[src/rtl/port_read_unit_if.sv]
// Signal bundle between the node execution path / neighbour writers and the port read unit.
interface port_read_unit_if;
   logic       rd_req;
   logic [2:0] rd_src;
   logic       hlt;
   logic [3:0] wreq;
   logic [7:0] wdata0;
   logic [7:0] wdata1;
   logic [7:0] wdata2;
   logic [7:0] wdata3;
   logic [3:0] ackw;
   logic [7:0] rdata;
   logic       rdone;
   logic       busy;
   logic [1:0] last_src;
   logic       last_valid;
   logic [7:0] stall_cnt;

   modport slave (
      input  rd_req, rd_src, hlt, wreq, wdata0, wdata1, wdata2, wdata3,
      output ackw, rdata, rdone, busy, last_src, last_valid, stall_cnt
   );

   modport master (
      output rd_req, rd_src, hlt, wreq, wdata0, wdata1, wdata2, wdata3,
      input  ackw, rdata, rdone, busy, last_src, last_valid, stall_cnt
   );
endinterface

[src/rtl/port_read_unit.sv]
// Blocking read from one of four neighbour ports, ANY (round-robin), LAST (port of the
// previous ANY grant) or NIL, with a saturating stall counter and abort via hlt.
module port_read_unit (
   input  logic            clk,
   input  logic            reset,
   port_read_unit_if.slave bus
);
   // state | meaning
   // IDLE  | no read pending, rd_req sampled
   // WAIT  | read pending, looking for a candidate port
   // ACK   | one-cycle ackw/rdone strobe, then back to IDLE
   localparam logic [1:0] ST_IDLE = 2'd0;
   localparam logic [1:0] ST_WAIT = 2'd1;
   localparam logic [1:0] ST_ACK  = 2'd2;

   localparam logic [2:0] SRC_ANY  = 3'd4;
   localparam logic [2:0] SRC_LAST = 3'd5;

   logic [1:0] state_q, state_d;
   logic [2:0] src_q, src_d;
   logic [7:0] rdata_q, rdata_d;
   logic [3:0] ackw_q, ackw_d;
   logic [1:0] last_src_q, last_src_d;
   logic       last_valid_q, last_valid_d;
   logic [1:0] rr_ptr_q, rr_ptr_d;
   logic [7:0] stall_q, stall_d;

   logic       cand_ok;
   logic [1:0] cand_idx;
   logic       nil_rd;
   logic [1:0] scan_idx;
   logic [7:0] cand_data;

   // Descending scan so the port closest to rr_ptr is the last (winning) assignment.
   always_comb begin
      cand_ok  = 1'b0;
      cand_idx = 2'd0;
      nil_rd   = 1'b0;
      scan_idx = 2'd0;
      case (src_q)
         SRC_ANY: begin
            for (int i = 3; i >= 0; i--) begin
               scan_idx = rr_ptr_q + 2'(i);
               if (bus.wreq[scan_idx]) begin
                  cand_ok  = 1'b1;
                  cand_idx = scan_idx;
               end
            end
         end
         SRC_LAST: begin
            if (last_valid_q) begin
               cand_idx = last_src_q;
               cand_ok  = bus.wreq[last_src_q];
            end else begin
               nil_rd = 1'b1;
            end
         end
         3'd6, 3'd7: nil_rd = 1'b1;
         default: begin
            cand_idx = src_q[1:0];
            cand_ok  = bus.wreq[src_q[1:0]];
         end
      endcase
   end

   always_comb begin
      case (cand_idx)
         2'd0:    cand_data = bus.wdata0;
         2'd1:    cand_data = bus.wdata1;
         2'd2:    cand_data = bus.wdata2;
         default: cand_data = bus.wdata3;
      endcase
   end

   always_comb begin
      state_d      = state_q;
      src_d        = src_q;
      rdata_d      = rdata_q;
      ackw_d       = 4'b0000;
      last_src_d   = last_src_q;
      last_valid_d = last_valid_q;
      rr_ptr_d     = rr_ptr_q;
      stall_d      = stall_q;
      case (state_q)
         ST_IDLE: begin
            if (bus.rd_req) begin
               src_d   = bus.rd_src;
               stall_d = 8'd0;
               state_d = ST_WAIT;
            end
         end
         ST_WAIT: begin
            if (bus.hlt) begin
               state_d = ST_IDLE;
            end else if (nil_rd) begin
               rdata_d = 8'd0;
               state_d = ST_ACK;
            end else if (cand_ok) begin
               rdata_d = cand_data;
               ackw_d  = 4'b0001 << cand_idx;
               state_d = ST_ACK;
               if (src_q == SRC_ANY) begin
                  last_src_d   = cand_idx;
                  last_valid_d = 1'b1;
                  rr_ptr_d     = cand_idx + 2'd1;
               end
            end else if (stall_q != 8'hFF) begin
               stall_d = stall_q + 8'd1;
            end
         end
         default: state_d = ST_IDLE;
      endcase
   end

   always_ff @(posedge clk or negedge reset) begin
      if (!reset) begin
         state_q      <= ST_IDLE;
         src_q        <= 3'd0;
         rdata_q      <= 8'd0;
         ackw_q       <= 4'b0000;
         last_src_q   <= 2'd0;
         last_valid_q <= 1'b0;
         rr_ptr_q     <= 2'd0;
         stall_q      <= 8'd0;
      end else begin
         state_q      <= state_d;
         src_q        <= src_d;
         rdata_q      <= rdata_d;
         ackw_q       <= ackw_d;
         last_src_q   <= last_src_d;
         last_valid_q <= last_valid_d;
         rr_ptr_q     <= rr_ptr_d;
         stall_q      <= stall_d;
      end
   end

   assign bus.ackw       = ackw_q;
   assign bus.rdata      = rdata_q;
   assign bus.rdone      = (state_q == ST_ACK);
   assign bus.busy       = (state_q != ST_IDLE);
   assign bus.last_src   = last_src_q;
   assign bus.last_valid = last_valid_q;
   assign bus.stall_cnt  = stall_q;
endmodule

[src/flat_wrapper.sv]
// flat-port wrapper written by rule: the top's interface ports become plain ports
module port_read_unit_flat 
  (clk, reset, bus_rd_req, bus_rd_src, bus_hlt, bus_wreq, bus_wdata0, bus_wdata1, bus_wdata2, bus_wdata3, bus_ackw, bus_rdata, bus_rdone, bus_busy, bus_last_src, bus_last_valid, bus_stall_cnt);
  port_read_unit_if bus_i ();
  input  logic clk;
  input  logic reset;
  input wire logic [$bits(bus_i.rd_req)-1:0] bus_rd_req;
  input wire logic [$bits(bus_i.rd_src)-1:0] bus_rd_src;
  input wire logic [$bits(bus_i.hlt)-1:0] bus_hlt;
  input wire logic [$bits(bus_i.wreq)-1:0] bus_wreq;
  input wire logic [$bits(bus_i.wdata0)-1:0] bus_wdata0;
  input wire logic [$bits(bus_i.wdata1)-1:0] bus_wdata1;
  input wire logic [$bits(bus_i.wdata2)-1:0] bus_wdata2;
  input wire logic [$bits(bus_i.wdata3)-1:0] bus_wdata3;
  output wire logic [$bits(bus_i.ackw)-1:0] bus_ackw;
  output wire logic [$bits(bus_i.rdata)-1:0] bus_rdata;
  output wire logic [$bits(bus_i.rdone)-1:0] bus_rdone;
  output wire logic [$bits(bus_i.busy)-1:0] bus_busy;
  output wire logic [$bits(bus_i.last_src)-1:0] bus_last_src;
  output wire logic [$bits(bus_i.last_valid)-1:0] bus_last_valid;
  output wire logic [$bits(bus_i.stall_cnt)-1:0] bus_stall_cnt;
  assign bus_i.rd_req = bus_rd_req;
  assign bus_i.rd_src = bus_rd_src;
  assign bus_i.hlt = bus_hlt;
  assign bus_i.wreq = bus_wreq;
  assign bus_i.wdata0 = bus_wdata0;
  assign bus_i.wdata1 = bus_wdata1;
  assign bus_i.wdata2 = bus_wdata2;
  assign bus_i.wdata3 = bus_wdata3;
  assign bus_ackw = bus_i.ackw;
  assign bus_rdata = bus_i.rdata;
  assign bus_rdone = bus_i.rdone;
  assign bus_busy = bus_i.busy;
  assign bus_last_src = bus_i.last_src;
  assign bus_last_valid = bus_i.last_valid;
  assign bus_stall_cnt = bus_i.stall_cnt;
  port_read_unit u_core (.clk(clk), .reset(reset), .bus(bus_i));
endmodule
[config.mk]
export PLATFORM = asap7
export DESIGN_NAME = port_read_unit_flat
export DESIGN_NICKNAME = d
export VERILOG_FILES = /design/src/rtl/port_read_unit_if.sv /design/src/rtl/port_read_unit.sv /design/src/flat_wrapper.sv
export SDC_FILE = /design/constraint.sdc
export NUM_CORES = 1
export LEC_CHECK = 0
export BUFFER_PORTS_ARGS = -buffer_cell BUFx3_ASAP7_75t_R
export CAP_MARGIN = 20
export CORE_MARGIN = 1
export CORE_UTILIZATION = 30
export CORNER = BC
export DETAILED_ROUTE_END_ITERATION = 16
export PLACE_DENSITY = 0.5
export REMOVE_ABC_BUFFERS = 1
export SYNTH_ARGS = -nofsm -noshare
export SYNTH_HDL_FRONTEND = slang
export SYNTH_SLANG_ARGS = --single-unit
[constraint.sdc]
# times in ps, capacitances in fF
create_clock -name clk -period 357 [get_ports clk]
set_clock_uncertainty 20 [all_clocks]
set_input_delay 107.1 -clock clk [delete_from_list [all_inputs] [get_ports clk]]
set_output_delay 107.1 -clock clk [all_outputs]
set_load 5 [all_outputs]
==> results of run 1 <==
[final cells by class]
| cell class | instances | area (µm²) |
|---|---|---|
| Fill cell | 554 | 56.8 |
| Tie cell | 30 | 1.31 |
| Sequential cell | 30 | 11.4 |
| Inverter | 34 | 1.52 |
| Clock inverter | 1 | 0.0729 |
| Timing Repair Buffer | 68 | 5.95 |
| Multi-Input combinational cell | 145 | 15.5 |
| Clock buffer | 7 | 0.831 |
| Tap cell | 72 | 2.10 |
[registers in the layout (all words and copies together) (netlist names)]
register	count
u_core.bus.last_valid	1
u_core.rr_ptr_q	2
u_core.bus.ackw	4
u_core.src_q	3
u_core.bus.stall_cnt	8
u_core.bus.last_src	2
u_core.bus.rdata	8
u_core.state_q	2
[layout by cell type, fill, tap and decap left out, types with 3 or more instances in the layout]
| cell type | n |
|---|---|
| OR2x2 | 4 |
| AO32x1 | 8 |
| AO21x1 | 17 |
| AO21x2 | 3 |
| NOR2x1 | 11 |
| INVx1 | 33 |
| OR3x1 | 13 |
| BUFx2 | 5 |
| TIEHIx1 | 30 |
| AO211x2 | 8 |
| AOI21x1 | 4 |
| OA211x2 | 4 |
| NAND2x1 | 8 |
| AO221x1 | 3 |
| AND3x1 | 20 |
| DFFASRHQNx1 | 30 |
| OA21x2 | 14 |
| OR4x1 | 3 |
| BUFx3 | 68 |
| AND4x1 | 3 |
| AND2x2 | 10 |
[power breakdown]
group / switching, mW / internal (mW) / total, mW
clock network: 0.0478 / 0.0580 / 0.106
logic: 0.219 / 0.184 / 0.403
registers: 0.0367 / 0.137 / 0.174
[worst max-delay path: stages (launching register included)]
cell	delay, ps
DFFASRHQNx1	57
INVx1	26
NOR2x1	14
BUFx3	19
[cell families after synthesis]
group,count (synthesis)
compound gates,67
xor+xnor,1
buf+inv,42
flops,30
other cells,1
simple gates,77
[Yosys cell counts]
cell type / number / area (µm²)
INVx1: 33 / 1.44
DFFASRHQNx1: 30 / 11.4
AND3x1: 20 / 1.75
AO21x1: 17 / 1.49
OA21x2: 14 / 1.43
OR3x1: 13 / 1.14
NOR2x1: 11 / 0.962
AND2x2: 10 / 0.875
AO211x2: 8 / 1.87
AO32x1: 8 / 0.933
NAND2x1: 8 / 0.700
BUFx2: 5 / 0.365
AOI21x1: 4 / 0.467
OA211x2: 4 / 0.467
OR2x2: 4 / 0.350
AND4x1: 3 / 0.306
AO21x2: 3 / 0.306
AO221x1: 3 / 0.437
OR4x1: 3 / 0.306
BUFx3: 2 / 0.175
AO222x2: 1 / 0.175
AO22x1: 1 / 0.131
AO22x2: 1 / 0.146
AOI211x1: 1 / 0.175
BUFx6f: 1 / 0.146
INVx3: 1 / 0.0729
NAND2x2: 1 / 0.146
NAND3x1: 1 / 0.160
NOR3x1: 1 / 0.160
OA22x2: 1 / 0.146
OAI21x1: 1 / 0.117
OR5x1: 1 / 0.117
OR5x2: 1 / 0.131
TIEHIx1: 1 / 0.0437
XNOR2x2: 1 / 0.160
[worst min path at each step]
stage	to	slack [ps]	from
final	u_core.bus.stall_cnt[7]	24	u_core.bus.stall_cnt[7]
after global routing	u_core.bus.stall_cnt[7]	26	u_core.bus.stall_cnt[7]
after CTS	u_core.bus.stall_cnt[7]	24	u_core.bus.stall_cnt[7]
after detailed placement	u_core.bus.stall_cnt[7]	24	u_core.bus.stall_cnt[7]
after global placement	u_core.bus.stall_cnt[7]	23	u_core.bus.stall_cnt[7]
after floorplan	u_core.bus.stall_cnt[7]	20	u_core.bus.stall_cnt[7]
[per-layer routing]
metal,vias to the layer above,global-route usage [%]
M1,933,-
M2,1300,13.9
M3,124,12.0
M4,46,2.47
M5,0,2.11
M6,0,0
M7,-,0
==> metrics.cfg, run 1 <==
[finish]
final_nets = 357
drive_gt1_share_pct = 40.0
final_area_um2 = 38.7
antenna_cells = 0
syn2layout_area_growth_pct = 32.7
fin_cells = 387
post-route-util_pct = 40.5

[drt]
routed-wl-m3_um = 324
drt_pass1_iterations = 3
vias = 2403
vias_per_cell = 6.21
final_antenna_net_count = 0
wl_per_cell_um = 1.82
maxUsedRoutingLayer = M5
drc = 0
drt-m2-wl_um = 280
drt_iter0_markers = 47
wirelength_um = 703
route.m4.wl_um = 56

[clock_tree]
cts_buffers = 5
htreeDepth = 2
cts_sinks = 30
clk_root_buffer_cell = BUFx2
post_cts_resized = 0
clk_pin_slew_worst_paths_ps = 24
clk_latency_ps = 38
hold_buffers = 0
clockBufferDepth = 2
cts_tree = done
cts_setup_buffers = 0

[timing]
relSlewSlack_pct = 76.0
fmax_mhz = 3550
rsz0062_at_grt = false
slew_viol_final = 0
setup_tns_ps = 0
period_needed_ps = 281
worst_pin_slew_ps = 76.7
setup_viol = 0
fin_ws_ps = 75.5
final_hold_viol_count = 0
finalCritPeriodShare_pct = 78.8
timing.hold.ws_ps = 24.4

[synthesis]
synth-seq-cells = 30
yosys.area_share.simple_pct = 24.4
synth_compound_area_share_pct = 28.4
synth_xor_area_share_pct = 0.550
syn_area_um2 = 29.2
ys_warn_count = 1
syn_avg_cell_area_um2 = 0.134
syn_inst = 218
ys_seq_area_share_pct = 39.0
synth_comb_area_leader = compound AO/OA/AOI/OAI gates
synthAdderAreaFrac_pct = 0
synth_cell_type_count = 35

[placement]
port_buffers = 67
dpl_worst_slack_ps = 42.1
dpl_cell_area_um2 = 37.8
place_congestion = 0.518
dp_cells = 379
dp_hpwl_um = 541

[power_and_ir_drop]
leakage_nw = 20.3
total_power_mw = 0.683
cellPowerDensity_mw_per_mm2 = 17600
ir_drop_mv = 3.23

[die]
num_rows = 36
io_pins = 68
start_util_pct = 30.5
die_x_um = 11.9
die-area_um2 = 141
fp.dieH_um = 11.9
core-area_um2 = 95.5

[worst_setup_path]
crit_type = reg2out
cp-startpoint = u_core.state_q[0]
r2r_cells = 6
crit_path_start_kind = flip-flop
critPathCapture = bus_rdone
end_kind = primary output
reg2reg_from = u_core.src_q[1]
cp_max_fo = 5
arrival_ps = 154
required_ps = 230
regToRegEndpoint = u_core.bus.rdata[3]
regToRegSetupSlack_ps = 91

[job]
maxCapViolCount = 0

[global_route]
grt.total_usage_pct = 6.19
grt_pass1_wl_um = 1100
grt_pass1_vias = 2359
grt_max_degree = 31
overflow = 0

[status]
status = completed

[worst_hold_path]
hold_path.class = reg2reg
hold_depth = 1

Note: power is estimated with default switching activity, not from simulation.
==> run 2, diff against run 1 <==
==> constraint.sdc (replaced) <==
# times in ps, capacitances in fF
create_clock -name clk -period 265 [get_ports clk]
set_clock_uncertainty 20 [all_clocks]
set_input_delay 79.5 -clock clk [delete_from_list [all_inputs] [get_ports clk]]
set_output_delay 79.5 -clock clk [all_outputs]
set_load 5 [all_outputs]
==> run 2 against run 1 <==
Via count grew 3.6%; die area is the same; clock power grew 35%; final area grew 5.0%; critical path type unchanged; critical endpoint unchanged.
==> metrics.cfg, run 2 (synthesized netlist as in run 1, its figures left out) <==
[timing]
slew_viol_final = 0  ; unchanged
relSlewSlack_pct = 76.5  ; +0.48 points
finalCritPeriodShare_pct = 95.0
final_hold_viol_count = 0  ; unchanged
setup_viol = 0  ; unchanged
fin_ws_ps = 13.3  ; -62.2 ps
rsz0062_at_grt = false
worst_pin_slew_ps = 75.1  ; -1.54 ps
period_needed_ps = 252
fmax_mhz = 3970

[global_route]
overflow = 0  ; unchanged
grt.total_usage_pct = 6.51  ; +0.32 points
grt_max_degree = 31  ; unchanged
grt_pass1_wl_um = 1150  ; +4.9%
grt_pass1_vias = 2498  ; +5.9%

[worst_setup_path]
cp_max_fo = 5  ; unchanged
cpLargestDelayFamily = flip-flops
required_ps = 166  ; -64 ps
reg2reg_from = u_core.src_q[0]
crit_type = reg2out
regToRegEndpoint = u_core.bus.stall_cnt[7]
crit_path_start_kind = flip-flop
cp_cell_sequence = INVx1, NOR2x1, BUFx3
r2r_cells = 6  ; unchanged
cp_num_buf_inv = 2  ; unchanged
arrival_ps = 152  ; -2 ps
regToRegSetupSlack_ps = 21  ; -69 ps
crit_path_top_delay_cell = DFFASRHQNx1
slowest_delay_ps = 57  ; about the same
end_kind = primary output

[clock_tree]
clockBufferDepth = 2  ; unchanged
clk_root_buffer_cell = BUFx2
clk_latency_ps = 38  ; about the same
clk_pin_slew_worst_paths_ps = 22  ; -2 ps
post_cts_resized = 0  ; unchanged
cts_setup_buffers = 0  ; unchanged
htreeDepth = 2  ; unchanged
cts_tree = done
hold_buffers = 0  ; unchanged
cts_sinks = 30  ; unchanged
cts_buffers = 5  ; unchanged

[placement]
place_congestion = 0.530  ; +2.4%
dp_cells = 398  ; +5.0%
dpl_worst_slack_ps = -18.3  ; -60.4 ps
port_buffers = 67  ; unchanged
dp_hpwl_um = 575  ; +6.3%

[status]
status = completed

[drt]
vias = 2490  ; +3.6%
wl_per_cell_um = 1.78  ; -1.8%
drt_iter0_markers = 105  ; +120%
vias_per_cell = 6.13  ; -1.2%
drt_pass1_iterations = 4  ; +1
drc = 0  ; unchanged
wirelength_um = 724  ; +3.0%
final_antenna_net_count = 0  ; unchanged

[finish]
layout_common_cells = BUFx3 (82), INVx1 (33), DFFASRHQNx1 (30), TIEHIx1 (30), AND3x1 (20)
drive_gt1_share_pct = 43.4  ; +3.4 points
layout_commonest_cell = BUFx3
final_nets = 376  ; +5.3%
nFillCells = 557  ; +0.54%
syn2layout_area_growth_pct = 39.4
multi_input_area_um2 = 15.5  ; unchanged
fin_cells = 406  ; +4.9%
ff_latch_area_um2 = 11.4  ; unchanged
antenna_cells = 0  ; unchanged

[job]
maxCapViolCount = 0  ; unchanged

[power_and_ir_drop]
cellPowerDensity_mw_per_mm2 = 24700  ; +40%
total_power_mw = 1.00  ; +47%
leakage_nw = 22.4  ; +10%
ir_drop_mv = 4.44  ; +38%

[worst_hold_path]
hold_start = u_core.bus.stall_cnt[7]
hold_path.class = reg2reg
hold_depth = 1  ; unchanged
worst_hold_path.endpoint = u_core.bus.stall_cnt[7]

[die]
start_util_pct = 30.5  ; unchanged
fp.dieH_um = 11.9  ; unchanged
die_x_um = 11.9  ; unchanged
io_pins = 68  ; unchanged
num_rows = 36  ; unchanged
core-area_um2 = 95.5  ; unchanged
die-area_um2 = 141  ; unchanged

-- run 2: cell types whose count changed in the layout (fill, tap and decap cells not counted) --
cell | before | now
BUFx3 | 68 | 82
BUFx6f | 0 | 5
-- run 2: worst max-delay path by stage --
stage	endpoint	slack (ps)	startpoint	cells after the start
after floorplan	u_core.bus.stall_cnt[7]	0.6	bus_wreq[0]	6
after global placement	u_core.bus.stall_cnt[7]	-17	bus_wreq[0]	7
after detailed placement	u_core.bus.stall_cnt[7]	-18	bus_wreq[0]	7
after CTS	bus_rdone	12	u_core.state_q[0]	3
after global routing	bus_rdone	6	u_core.state_q[0]	3
final	bus_rdone	13	u_core.state_q[0]	3
-- run 2: where the power goes --
part	internal (mW)	switching, mW	leakage, nW
logic	0.316	0.321	18.5
clock network	0.0782	0.0648	0.723
registers	0.185	0.0381	3.15
total	0.579	0.424	22.4
-- run 2: area by class of cell --
| class | count | share of cell area (%) |
|---|---|---|
| tap | 72 | 5.16 |
| inverter | 34 | 3.73 |
| timing repair buffer | 87 | 19.4 |
| sequential | 30 | 28.0 |
| clock buffer | 7 | 2.04 |
| tie | 30 | 3.23 |
| clock inverter | 1 | 0.179 |
| multi-input combinational | 145 | 38.2 |
-- run 2: per-stage QoR --
| stage | hold slack (ps) | TNS [ps] | utilization [%] | area (µm²) |
|---|---|---|---|---|
| final | 24.2 | 0 | 42.6 | 40.6 |
| after global routing | 25.6 | 0 | 42.6 | 40.6 |
| after CTS | 24.4 | 0 | 42.6 | 40.6 |
| after detailed placement | 24.2 | -239 | 41.6 | 39.7 |
| after global placement | 23.8 | -212 | 41.6 | 39.7 |
| after floorplan | 20.4 | 0 | - | 29.7 |
-- run 2: routing by layer --
layer | GRT usage [%] | routed length (µm)
M2 | 14.1 | 273
M3 | 13.0 | 346
M4 | 2.68 | 65
M5 | 2.23 | 39
M6 | 0 | 0
M7 | 0 | 0
